**src/rtl/cdb_arbiter.sv**
```systemverilog
// Common data bus arbiter: one holding slot per functional unit, round-robin grant, registered broadcast.
// Latency: result captured at posedge k is broadcast no earlier than after posedge k+1; one broadcast per cycle.
// Backpressure: result_ready_o drops only while a source's slot is full and not granted this cycle.

package types_pkg;
    localparam int FU_CNT = 4;

    typedef enum logic [1:0] {
        FU_ALU = 2'd0,
        FU_MUL = 2'd1,
        FU_DIV = 2'd2,
        FU_LSU = 2'd3
    } e_functional_unit;
endpackage

module cdb_arbiter
    import types_pkg::*;
#(
    parameter int DATA_WIDTH = 64,
    parameter int N_SRC      = FU_CNT
) (
    input  logic                                clk,
    input  logic                                rst,
    input  logic [N_SRC-1:0]                    result_valid_i,
    input  logic [N_SRC-1:0][DATA_WIDTH-1:0]    result_data_i,
    output logic [N_SRC-1:0]                    result_ready_o,
    input  logic                                flush_i,
    output logic                                bcast_en_o,
    output logic [DATA_WIDTH-1:0]               bcast_data_o,
    output e_functional_unit                    bcast_rs_o,
    output logic [$clog2(N_SRC+1)-1:0]          pending_cnt_o
);
    localparam int IDX_W = (N_SRC > 1) ? $clog2(N_SRC) : 1;
    localparam int CNT_W = $clog2(N_SRC + 1);
    localparam int FU_W  = $bits(e_functional_unit);

    logic [N_SRC-1:0]                 slot_valid;
    logic [N_SRC-1:0][DATA_WIDTH-1:0] slot_data;
    logic [IDX_W-1:0]                 rr_ptr;

    logic                             grant_vld;
    logic [IDX_W-1:0]                 grant_idx;
    logic [N_SRC-1:0]                 grant_oh;
    logic [N_SRC-1:0]                 xfer;
    logic [IDX_W-1:0]                 next_ptr;

    // Walk candidates from farthest to nearest so the nearest occupied slot to rr_ptr wins.
    always_comb begin : rr_search
        int               idx;
        logic [IDX_W-1:0] cand;
        idx       = 0;
        cand      = '0;
        grant_vld = 1'b0;
        grant_idx = '0;
        for (int k = N_SRC - 1; k >= 0; k--) begin
            idx = int'(rr_ptr) + k;
            if (idx >= N_SRC) begin
                idx = idx - N_SRC;
            end
            cand = IDX_W'(idx);
            if (slot_valid[cand]) begin
                grant_vld = 1'b1;
                grant_idx = cand;
            end
        end
        if (flush_i) begin
            grant_vld = 1'b0;
        end
    end

    always_comb begin : grant_decode
        grant_oh = '0;
        for (int i = 0; i < N_SRC; i++) begin
            grant_oh[i] = grant_vld && (grant_idx == IDX_W'(i));
        end
    end

    assign result_ready_o = ~slot_valid | grant_oh | {N_SRC{flush_i}};
    assign xfer           = result_valid_i & result_ready_o;
    assign next_ptr       = (grant_idx == IDX_W'(N_SRC - 1)) ? '0 : grant_idx + IDX_W'(1);

    always_ff @(posedge clk or negedge rst) begin
        if (!rst) begin
            slot_valid <= '0;
            slot_data  <= '0;
        end else if (flush_i) begin
            slot_valid <= '0;
        end else begin
            // A granted slot that is refilled in the same cycle stays occupied with the new value.
            for (int i = 0; i < N_SRC; i++) begin
                if (xfer[i]) begin
                    slot_valid[i] <= 1'b1;
                    slot_data[i]  <= result_data_i[i];
                end else if (grant_oh[i]) begin
                    slot_valid[i] <= 1'b0;
                end
            end
        end
    end

    always_ff @(posedge clk or negedge rst) begin
        if (!rst) begin
            bcast_en_o   <= 1'b0;
            bcast_data_o <= '0;
            bcast_rs_o   <= e_functional_unit'(FU_W'(0));
            rr_ptr       <= '0;
        end else if (flush_i) begin
            bcast_en_o   <= 1'b0;
            rr_ptr       <= '0;
        end else if (grant_vld) begin
            bcast_en_o   <= 1'b1;
            bcast_data_o <= slot_data[grant_idx];
            bcast_rs_o   <= e_functional_unit'(FU_W'(grant_idx));
            rr_ptr       <= next_ptr;
        end else begin
            bcast_en_o   <= 1'b0;
        end
    end

    always_comb begin : popcount
        pending_cnt_o = '0;
        for (int i = 0; i < N_SRC; i++) begin
            pending_cnt_o = pending_cnt_o + CNT_W'(slot_valid[i]);
        end
    end

endmodule

```
**config.mk**
```make
export PLATFORM = asap7
export DESIGN_NAME = cdb_arbiter
export DESIGN_NICKNAME = d
export VERILOG_FILES = /design/src/rtl/cdb_arbiter.sv
export SDC_FILE = /design/constraint.sdc
export NUM_CORES = 1
export LEC_CHECK = 0
export BUFFER_PORTS_ARGS = -buffer_cell BUFx4_ASAP7_75t_R
export CAP_MARGIN = 20
export CELL_PAD_IN_SITES_DETAIL_PLACEMENT = 0
export CELL_PAD_IN_SITES_GLOBAL_PLACEMENT = 1
export CORE_MARGIN = 2.5
export CORE_UTILIZATION = 36
export CORNER = WC
export CTS_CLUSTER_DIAMETER = 25
export CTS_CLUSTER_SIZE = 16
export DETAILED_ROUTE_END_ITERATION = 16
export PLACE_DENSITY_LB_ADDON = 0.3
export SETUP_SLACK_MARGIN = 5.0
export SYNTH_ARGS = -nofsm -noshare
export SYNTH_HDL_FRONTEND = slang
export SYNTH_SLANG_ARGS = --single-unit
```
**constraint.sdc**
```tcl
# times in ps, capacitances in fF
create_clock -name clk -period 455 [get_ports clk]
set_input_delay 91 -clock clk [delete_from_list [all_inputs] [get_ports clk]]
set_output_delay 91 -clock clk [all_outputs]
set_load 5 [all_outputs]
```
==> results of run 1 <==
-- metal layers --
layer  GRT usage [%]  wire, µm  up-vias
M1                 -         -     6869
M7                 0         0        -
M4              3.57      1170      274
M2              23.2      3030    11507
M5              3.58       505        0
M3              19.4      3960     1781
M6                 0         0        0
-- cell families (layout without fill, tap and decap cells) --
| logic type | Yosys count | count (layout) | share of synthesized area, % |
|---|---|---|---|
| AO/OA/AOI/OAI | 565 | 565 | 28.2 |
| XOR/XNOR | 3 | 3 | 0.196 |
| adder cells (fa/ha/maj) | 1 | 1 | 0.0831 |
| buffers and inverters | 424 | 974 | 11.5 |
| flip-flops | 329 | 329 | 50.8 |
| other | 1 | 329 | 0.0178 |
| AND/OR/NAND/NOR | 255 | 255 | 9.16 |
-- per-stage QoR --
| step | instance area [µm²] | utilization [%] | power (µW) | hold slack [ps] |
|---|---|---|---|---|
| 6_report | 344 | 51.6 | 2430 | 7.77 |
| 5_1_grt | 344 | 51.6 | 2500 | 0.384 |
| 4_1_cts | 335 | 50.2 | 2380 | 0.0404 |
| 3_5_place_dp | 297 | 44.5 | 1760 | 83.5 |
| 3_3_place_gp | 297 | 44.5 | 1750 | 83.9 |
| 2_1_floorplan | 261 | - | 1520 | 62.8 |
-- power breakdown --
part / internal (µW) / switching [µW] / leakage (µW)
Combinational: 521 / 504 / 2.85
Clock: 279 / 237 / 0.168
Sequential: 800 / 89.1 / 0.786
-- area by class of cell --
| class | count | area [µm²] |
|---|---|---|
| Sequential cell | 329 | 125 |
| Tie cell | 329 | 14.4 |
| Clock inverter | 1 | 0.117 |
| Fill cell | 3289 | 323 |
| Tap cell | 238 | 6.94 |
| Timing Repair Buffer | 738 | 87.3 |
| Inverter | 210 | 9.37 |
| Multi-Input combinational cell | 824 | 93.9 |
| Clock buffer | 25 | 7.58 |
-- worst max-delay path, stage by stage (launching register included) --
cell	delay (ps)
DFFASRHQNx1	103
BUFx6f	41
FAx1	81
BUFx2	52
XNOR2x2	57
BUFx6f	32
-- sequential cells by signal (all words and copies together), names as in the netlist --
signal        flops
bcast_rs_o        2
slot_valid        4
rr_ptr            2
slot_data       256
bcast_data_o     64
bcast_en_o        1
-- placed cells by master (no fill, tap or decap), types with 2 or more instances in the layout --
cell         instances
AO221x1             64
AOI21x1              4
DFFASRHQNx1        329
AND2x2              70
AO21x1             198
OR2x6                3
BUFx4              330
BUFx6f              81
AO221x2              2
OR3x1                2
OA21x2              31
BUFx2              199
OAI21x1              3
OA22x2              28
NOR2x2              19
AND3x1              41
XNOR2x2              3
AO32x1              64
BUFx3               28
AOI22x1             37
BUFx16f             24
NAND2x1              8
NOR2x1             108
BUFx5                8
BUFx12f             86
BUFx8                5
INVx1              206
TIEHIx1            329
OA211x2             66
AOI221x1            64
-- worst max-delay path by stage --
stage                                          from                          to  slack, ps  cells after the start
after floorplan           slot_valid[1]$_DFFE_PN0P_           result_ready_o[2]        -31                      6
after CTS                 slot_valid[1]$_DFFE_PN0P_            pending_cnt_o[1]       -153                      5
after global routing      slot_valid[1]$_DFFE_PN0P_            pending_cnt_o[0]       -160                      5
final                     slot_valid[1]$_DFFE_PN0P_            pending_cnt_o[0]       -140                      5
after global placement        rr_ptr[0]$_DFFE_PN0P_  slot_data[159]$_DFFE_PN0P_        -11                      7
after detailed placement      rr_ptr[0]$_DFFE_PN0P_  slot_data[159]$_DFFE_PN0P_        -16                      7
-- timing repair --
action / in CTS / in global routing
setup buffers: 44 / 26
hold endpoints to repair: 191 / 7
gates cloned: 42 / 12
pin swaps: 88 / 70
hold buffers: 149 / 7
setup endpoints to repair: 251 / 292
==> out/metrics.yaml, run 1 <==
status: "complete, but fails checks"
violations: "negative setup slack"
fin_tns_setup_ps: -17999
clock_sinks: 329
path_class: "flip-flop to output port"
cts_tree: "done"
p_per_area_nw_per_um2: 7070
dieArea_um2: 968
vias_per_cell: 7.58
num_rows: 95
gp_congestion: 0.575
numPlacedInstances: 2403
dp_hpwl_mm: 5.77
root_buffer: "BUFx8"
ys_top_cells_by_area: "DFFASRHQNx1, AO21x1, AOI221x1"
hold_path_class: "input port to flip-flop"
yosysTopAreaCell: "DFFASRHQNx1"
ioPinCount: 337
worstPathRequired_ps: 364
clk_pin_slew_ps: 21
relSlewSlack_pct: 32.3
grt_max_degree: 65
ys_seq_area_share_pct: 50.8
port_buffers: 336
synth_common_cells: "DFFASRHQNx1, INVx1, AO21x1"
cts_max_level: 1
yosys_warnings: 1
grt_pass1_vias: 18057
core_area_um2: 668
drt_iter0_markers: 594
rr_worst_depth: 13
whs_endpoint: "slot_valid[0]$_DFFE_PN0P_"
drt-pass1-iter-count: 4
synth_top_area_share_pct: 50.8
reg2reg_to: "slot_data[33]$_DFFE_PN0P_"
drive_gt1_share_pct: 40.6
finClkSkew_ps: 15.3
overflow: 0
yosysMostFrequentCell: "DFFASRHQNx1"
track_usage_pct: 10.1
drcViolationCount: 0
hold_depth: 3
tightest_slew_ps: 217
cap_violations: 0
crit_path_end_kind: "output port"
startpoint_type: "flip-flop"
syn_inst: 1578
async_reset_ff_share_pct: 100
fmax_mhz: 1680
ant_nets: 0
final.setup.worst_slack_ps: -140
fin_nets: 2720
synthToLayoutAreaGrowth_pct: 40.2
slew_violations: 0
cp_max_fo: 5
pre_cts_ws_ps: -16.2
synth_ff_type: "DFFASRHQNx1"
wl_per_cell_um: 3.22
fin_crit_ps: 595
rsz0062_at_grt: "yes"
ir_worst_vdd_uv: 2860
syn_avg_cell_area_um2: 0.156
cts-buffers-inserted: 24
fin_cells: 2694
die_x_um: 31.1
ys_seq_elements: 329
setup_violations: 281
die_h_um: 31.1
diodes: 0
min_from: "result_valid_i[0]"
power_leakage_uw: 3.80
fin_crit_sh_pct: 131
via_count: 20431
clock_path_buffers: 3
reg2reg_from: "slot_valid[0]$_DFFE_PN0P_"
routed_wirelength_mm: 8.67
final_hold_viol_count: 0
start_util_pct: 36.8
synth_area_um2: 246
worstPathArrival_ps: 504
insertion_delay_ps: 138
grt_pass1_wl_mm: 12.0
regToRegSetupSlack_ps: -112
synth_cell_types: 38
(Power assumes the default switching activity.)
==> run 2, diff against run 1 <==
Settings changed: CORE_UTILIZATION 36 to 42.
==> out/metrics.yaml, run 2 (same netlist as run 1, synthesis figures left out) <==
worstPathArrival_ps: 515  # +11 ps
routed_wirelength_mm: 8.58  # -1.0%
crit_path_end_kind: "output port"
min_from: "result_data_i[148]"
track_usage_pct: 10.7  # +0.57 points
reg.largest.list: "slot_data: 256 flops, bcast_data_o: 64 flops, slot_valid: 4 flops"
insertion_delay_ps: 137  # about the same
drcViolationCount: 0  # unchanged
drt-m2-wl_mm: 2.95  # -2.5%
fin_nets: 2731  # +0.40%
overflow: 0  # unchanged
start_util_pct: 42.8  # +6.0 points
fin_hold_ws_ps: 7.64  # -0.124 ps
m4WireLength_mm: 1.25  # +7.0%
ir_worst_vdd_uv: 2750  # -4.1%
ioPinCount: 337  # unchanged
dp_hpwl_mm: 5.33  # -7.6%
regToRegSetupSlack_ps: -71  # +40 ps
grt_pass1_wl_mm: 11.4  # -5.3%
final_common_cell: "BUFx4"
grt_max_degree: 74  # +14%
power_leakage_uw: 3.83  # +0.73%
final_hold_viol_count: 0  # unchanged
clock_sinks: 329  # unchanged
rr_worst_depth: 9  # -4
via_count: 20651  # +1.1%
core_area_um2: 574  # -14%
synthToLayoutAreaGrowth_pct: 39.8
fin_tns_setup_ps: -13467  # +4533 ps
p_per_area_nw_per_um2: 7160  # +1.2%
ant_nets: 0  # unchanged
grt_pass1_vias: 17674  # -2.1%
root_buffer: "BUFx8"
cp_max_fo: 4  # -1
hold_path_class: "input port to flip-flop"
reg2reg_to: "slot_data[42]$_DFFE_PN0P_"
regMostFlops: "slot_data"
cap_violations: 0  # unchanged
num_rows: 88  # -7.4%
setup_violations: 328  # +17%
worstPathRequired_ps: 364  # about the same
hold_depth: 2  # -1
whs_endpoint: "slot_data[148]$_DFFE_PN0P_"
clk_pin_slew_ps: 21  # about the same
rsz0062_at_grt: "yes"
final_util_pct: 59.9  # +8.3 points
violations: "negative setup slack"
fin_crit_sh_pct: 133  # +2.4 points
fin_cells: 2643  # -1.9%
dieArea_um2: 851  # -12%
gp_congestion: 0.572  # -0.59%
numPlacedInstances: 2324  # -3.3%
status: "complete, but fails checks"
vias_per_cell: 7.81  # +3.0%
finClkSkew_ps: 13.9  # -1.44 ps
clock_path_buffers: 3  # unchanged
place_area_um2: 294  # -1.0%
diodes: 0  # unchanged
fmax_mhz: 1650  # -1.8%
reg2reg_from: "slot_valid[0]$_DFFE_PN0P_"
drive_gt1_share_pct: 40.3  # -0.38 points
largest_register_ffs: 256  # unchanged
die_x_um: 29.2  # -6.2%
startpoint_type: "flip-flop"
tightest_slew_ps: 226  # +9.59 ps
final_cell_mix: "BUFx4, DFFASRHQNx1, TIEHIx1"
slew_violations: 0  # unchanged
drt_iter0_markers: 560  # -5.7%
die_h_um: 29.2  # -6.2%
design_area_um2: 343  # -0.28%
fin_crit_ps: 606  # +11.0 ps
path_class: "flip-flop to output port"
relSlewSlack_pct: 29.3  # -3.0 points
cts_tree: "done"
port_buffers: 336  # unchanged
wl_m3_mm: 3.88  # -2.1%
final.setup.worst_slack_ps: -151  # -11.0 ps
cts_max_level: 1  # unchanged
drt-pass1-iter-count: 6  # +2
wl_per_cell_um: 3.25  # +0.87%
cts-buffers-inserted: 24  # unchanged
[run 2: cell types whose count changed in the layout (fill, tap and decap cells not counted), moves of 3 or more]
cell     previous run  this run
BUFx4             330       333
BUFx10              1         4
BUFx6f             81        71
BUFx4f              1        13
BUFx12f            86        91
BUFx5               8         4
NOR2x1            108       127
NOR2x2             19         0
BUFx3              28        32
[run 2: power breakdown]
group          leakage, µW  switching (µW)  internal (µW)
clock                0.168             242            279
sequential           0.786            83.8            800
combinational         2.88             514            535
[run 2: cell type report]
class / instances / area (µm²)
clock buffer: 25 / 7.58
sequential: 329 / 125
timing repair buffer: 749 / 89.1
tap: 176 / 5.13
tie: 329 / 14.4
multi-input combinational: 824 / 92.9
clock inverter: 1 / 0.117
fill: 2805 / 230
inverter: 210 / 9.39
[run 2: per-layer routing]
| metal | share of wire, % | global-route usage, % | vias to the layer above |
|---|---|---|---|
| M4 | 15 | 3.93 | 297 |
| M5 | 5.7 | 3.67 | 10 |
| M7 | 0 | 0 | - |
| M2 | 34 | 24.5 | 11570 |
| M6 | 0.012 | 0 | 0 |
| M3 | 45 | 20.5 | 1883 |
| M1 | - | - | 6891 |
[run 2: per-stage QoR]
step	total power, µW	setup slack [ps]
4_1_cts	2360	-149
5_1_grt	2530	-171
6_report	2460	-151
2_1_floorplan	1520	-31.0
3_3_place_gp	1730	-39.8
3_5_place_dp	1740	-42.2
[run 2: how the worst max path moves through the flow]
| stage | endpoint | cells after the start | start | slack (ps) |
|---|---|---|---|---|
| floorplan | result_ready_o[2] | 6 | slot_valid[1]$_DFFE_PN0P_ | -31 |
| global placement | result_ready_o[0] | 6 | slot_valid[1]$_DFFE_PN0P_ | -40 |
| detailed placement | result_ready_o[2] | 5 | slot_valid[1]$_DFFE_PN0P_ | -42 |
| CTS | pending_cnt_o[1] | 6 | slot_valid[0]$_DFFE_PN0P_ | -149 |
| global route | pending_cnt_o[1] | 6 | slot_valid[0]$_DFFE_PN0P_ | -171 |
| finish | pending_cnt_o[1] | 6 | slot_valid[0]$_DFFE_PN0P_ | -151 |
[run 2: worst max-delay path: stages (launching register included)]
cell and delay (ps):
DFFASRHQNx1 110, BUFx3 43, FAx1 80, BUFx3 39, NAND2x1 18, XNOR2x2 57
BUFx6f 31
[run 2: repair_timing]
action                                  CTS  global route
endpoints found under the setup margin  312           327
hold endpoints to repair                220            11
gates cloned                             23            44
hold buffers                            149            11
setup buffers                            33            44
pin swaps                                48           142
==> run 3, diff against run 2 <==
Settings changed: BUFFER_PORTS_ARGS -buffer_cell BUFx4_ASAP7_75t_R to default, CORE_UTILIZATION 42 to 47, DONT_BUFFER_PORTS from default to 1.
==> out/metrics.yaml, run 3 (same netlist as run 1, synthesis figures left out) <==
ioPinCount: 337  # unchanged
startpoint_type: "flip-flop"
clock_path_buffers: 3  # unchanged
root_buffer: "BUFx8"
hold_path_class: "input port to flip-flop"
cp_cell_sequence: "BUFx6f -> FAx1 -> BUFx2 -> AND3x1 -> BUFx6f"
core_area_um2: 511  # -11%
num-fill-cells: 2344  # -16%
vias_per_cell: 8.07  # +3.3%
regMostFlops: "slot_data"
track_usage_pct: 11.3  # +0.64 points
drt-m2-wl_mm: 2.71  # -8.2%
crit_top_cell: "BUFx6f"
num_rows: 83  # -5.7%
critPathSlowestCell: "DFFASRHQNx1"
p_per_area_nw_per_um2: 7270  # +1.6%
synthToLayoutAreaGrowth_pct: 29.0
fmax_mhz: 1730  # +5.0%
status: "complete, but fails checks"
cap_violations: 0  # unchanged
drt_iter0_markers: 730  # +30%
drive_gt1_share_pct: 36.6  # -3.7 points
final_hold_viol_count: 0  # unchanged
clock_sinks: 329  # unchanged
crit_path_end_kind: "output port"
wl_m3_mm: 3.69  # -4.9%
seqCellArea_um2: 125  # unchanged
ant_nets: 0  # unchanged
fin_crit_sh_pct: 127  # -6.4 points
final_util_pct: 62.0  # +2.1 points
power_uw: 2300  # -6.3%
dieArea_um2: 776  # -8.9%
fin_crit_ps: 577  # -29.1 ps
final_cell_mix: "BUFx2, DFFASRHQNx1, TIEHIx1"
fin_nets: 2571  # -5.9%
cts_tree: "done"
cts-buffers-inserted: 24  # unchanged
via_count: 19953  # -3.4%
worstPathRequired_ps: 364  # about the same
cpPeakStageDelay_ps: 100  # -10 ps
setup_violations: 325  # -0.91%
m4WireLength_mm: 1.33  # +5.9%
gp_congestion: 0.567  # -0.91%
fin_hold_ws_ps: 6.42  # -1.23 ps
multi_input_area_um2: 93.5  # +0.64%
overflow: 0  # unchanged
slew_violations: 57  # +57
insertion_delay_ps: 137  # about the same
power_leakage_uw: 3.23  # -16%
wl_per_cell_um: 3.36  # +3.4%
drcViolationCount: 0  # unchanged
drt-pass1-iter-count: 4  # -2
diodes: 0  # unchanged
tightest_slew_ps: 420  # +194 ps
finClkSkew_ps: 15.4  # +1.53 ps
cp_max_fo: 5  # +1
routed_wirelength_mm: 8.30  # -3.3%
critical_path_buf_inv_count: 3  # unchanged
start_util_pct: 48.1  # +5.3 points
rsz0062_at_grt: "yes"
port_buffers: 0  # -100%
crit_family: "buffers and inverters"
dp_hpwl_mm: 4.97  # -6.8%
grt_max_degree: 134  # +81%
ir_worst_vdd_uv: 4040  # +47%
cts_max_level: 1  # unchanged
worstPathArrival_ps: 486  # -29 ps
path_class: "flip-flop to output port"
relSlewSlack_pct: -31.3  # -61 points
grt_pass1_vias: 17009  # -3.8%
die_h_um: 27.9  # -4.5%
pre_cts_ws_ps: -4.06  # +38.2 ps
largest_register_ffs: 256  # unchanged
reg.largest.list: "slot_data: 256 flops, bcast_data_o: 64 flops, slot_valid: 4 flops"
final.setup.worst_slack_ps: -122  # +29.1 ps
final_common_cell: "BUFx2"
die_x_um: 27.9  # -4.5%
grt_pass1_wl_mm: 10.9  # -4.3%
clk_pin_slew_ps: 21  # about the same
violations: "max-slew violations, negative setup slack"
[run 3: per-layer routing]
layer | track usage (%) | part of all wire, % | vias to the layer above
M1 | - | - | 6571
M2 | 25.4 | 33 | 11158
M3 | 21.3 | 44 | 1921
M4 | 4.71 | 16 | 301
M5 | 4.58 | 6.9 | 2
M6 | 0 | 0 | 0
M7 | 0 | 0 | -
[run 3: area by class of cell]
| cell class | instances | share of cell area (%) |
|---|---|---|
| clock buffers | 25 | 2.39 |
| multi-input cells | 824 | 29.5 |
| inverters | 210 | 2.97 |
| repair buffers | 589 | 19.6 |
| flip-flops and latches | 329 | 39.4 |
| tie cells | 329 | 4.54 |
| well taps | 166 | 1.53 |
| clock inverters | 1 | 0.0368 |
[run 3: metrics by stage]
stage          TNS [ps]  cell area, µm²  std cells
6_report         -14999             317       2473
5_1_grt          -18319             317       2473
2_1_floorplan      -644             261       1906
3_5_place_dp      -56.0             258       1953
4_1_cts           -4530             302       2397
3_3_place_gp      -21.5             258       1953
[run 3: timing repair]
item                                    4_1_cts  5_1_grt
hold buffers                                374       11
hold endpoints to repair                    421       13
pin swaps                                    18       59
gates cloned                                 19       37
endpoints found under the setup margin      192      309
setup buffers                                25       40
[run 3: final timing paths]
check	startpoint	end	slack, ps	depth (start not counted)
hold reg to reg	bcast_data_o[42]$_DFFE_PN0P_	bcast_data_o[42]$_DFFE_PN0P_	84	1
hold / removal	result_data_i[207]	slot_data[207]$_DFFE_PN0P_	6	2
setup reg to reg	slot_valid[0]$_DFFE_PN0P_	slot_data[166]$_DFFE_PN0P_	-90	11
max in group asynchronous	rst	slot_data[197]$_DFFE_PN0P_	160	4
setup / recovery	slot_valid[0]$_DFFE_PN0P_	pending_cnt_o[2]	-122	5
min in group asynchronous	rst	slot_data[43]$_DFFE_PN0P_	22	3
[run 3: worst register-to-register path: stages (launching register included)]
cell,delay [ps]
DFFASRHQNx1,100
BUFx3,40
BUFx6f,28
OA211x2,51
OR4x2,73
BUFx3,33
BUFx6f,28
NAND2x2,23
BUFx6f,34
BUFx3,31
BUFx12f,25
OA21x2,35
[run 3: where the power goes]
part,internal [µW],switching (µW),total (µW)
registers,801,86.6,888
logic,406,489,898
clock network,279,237,516
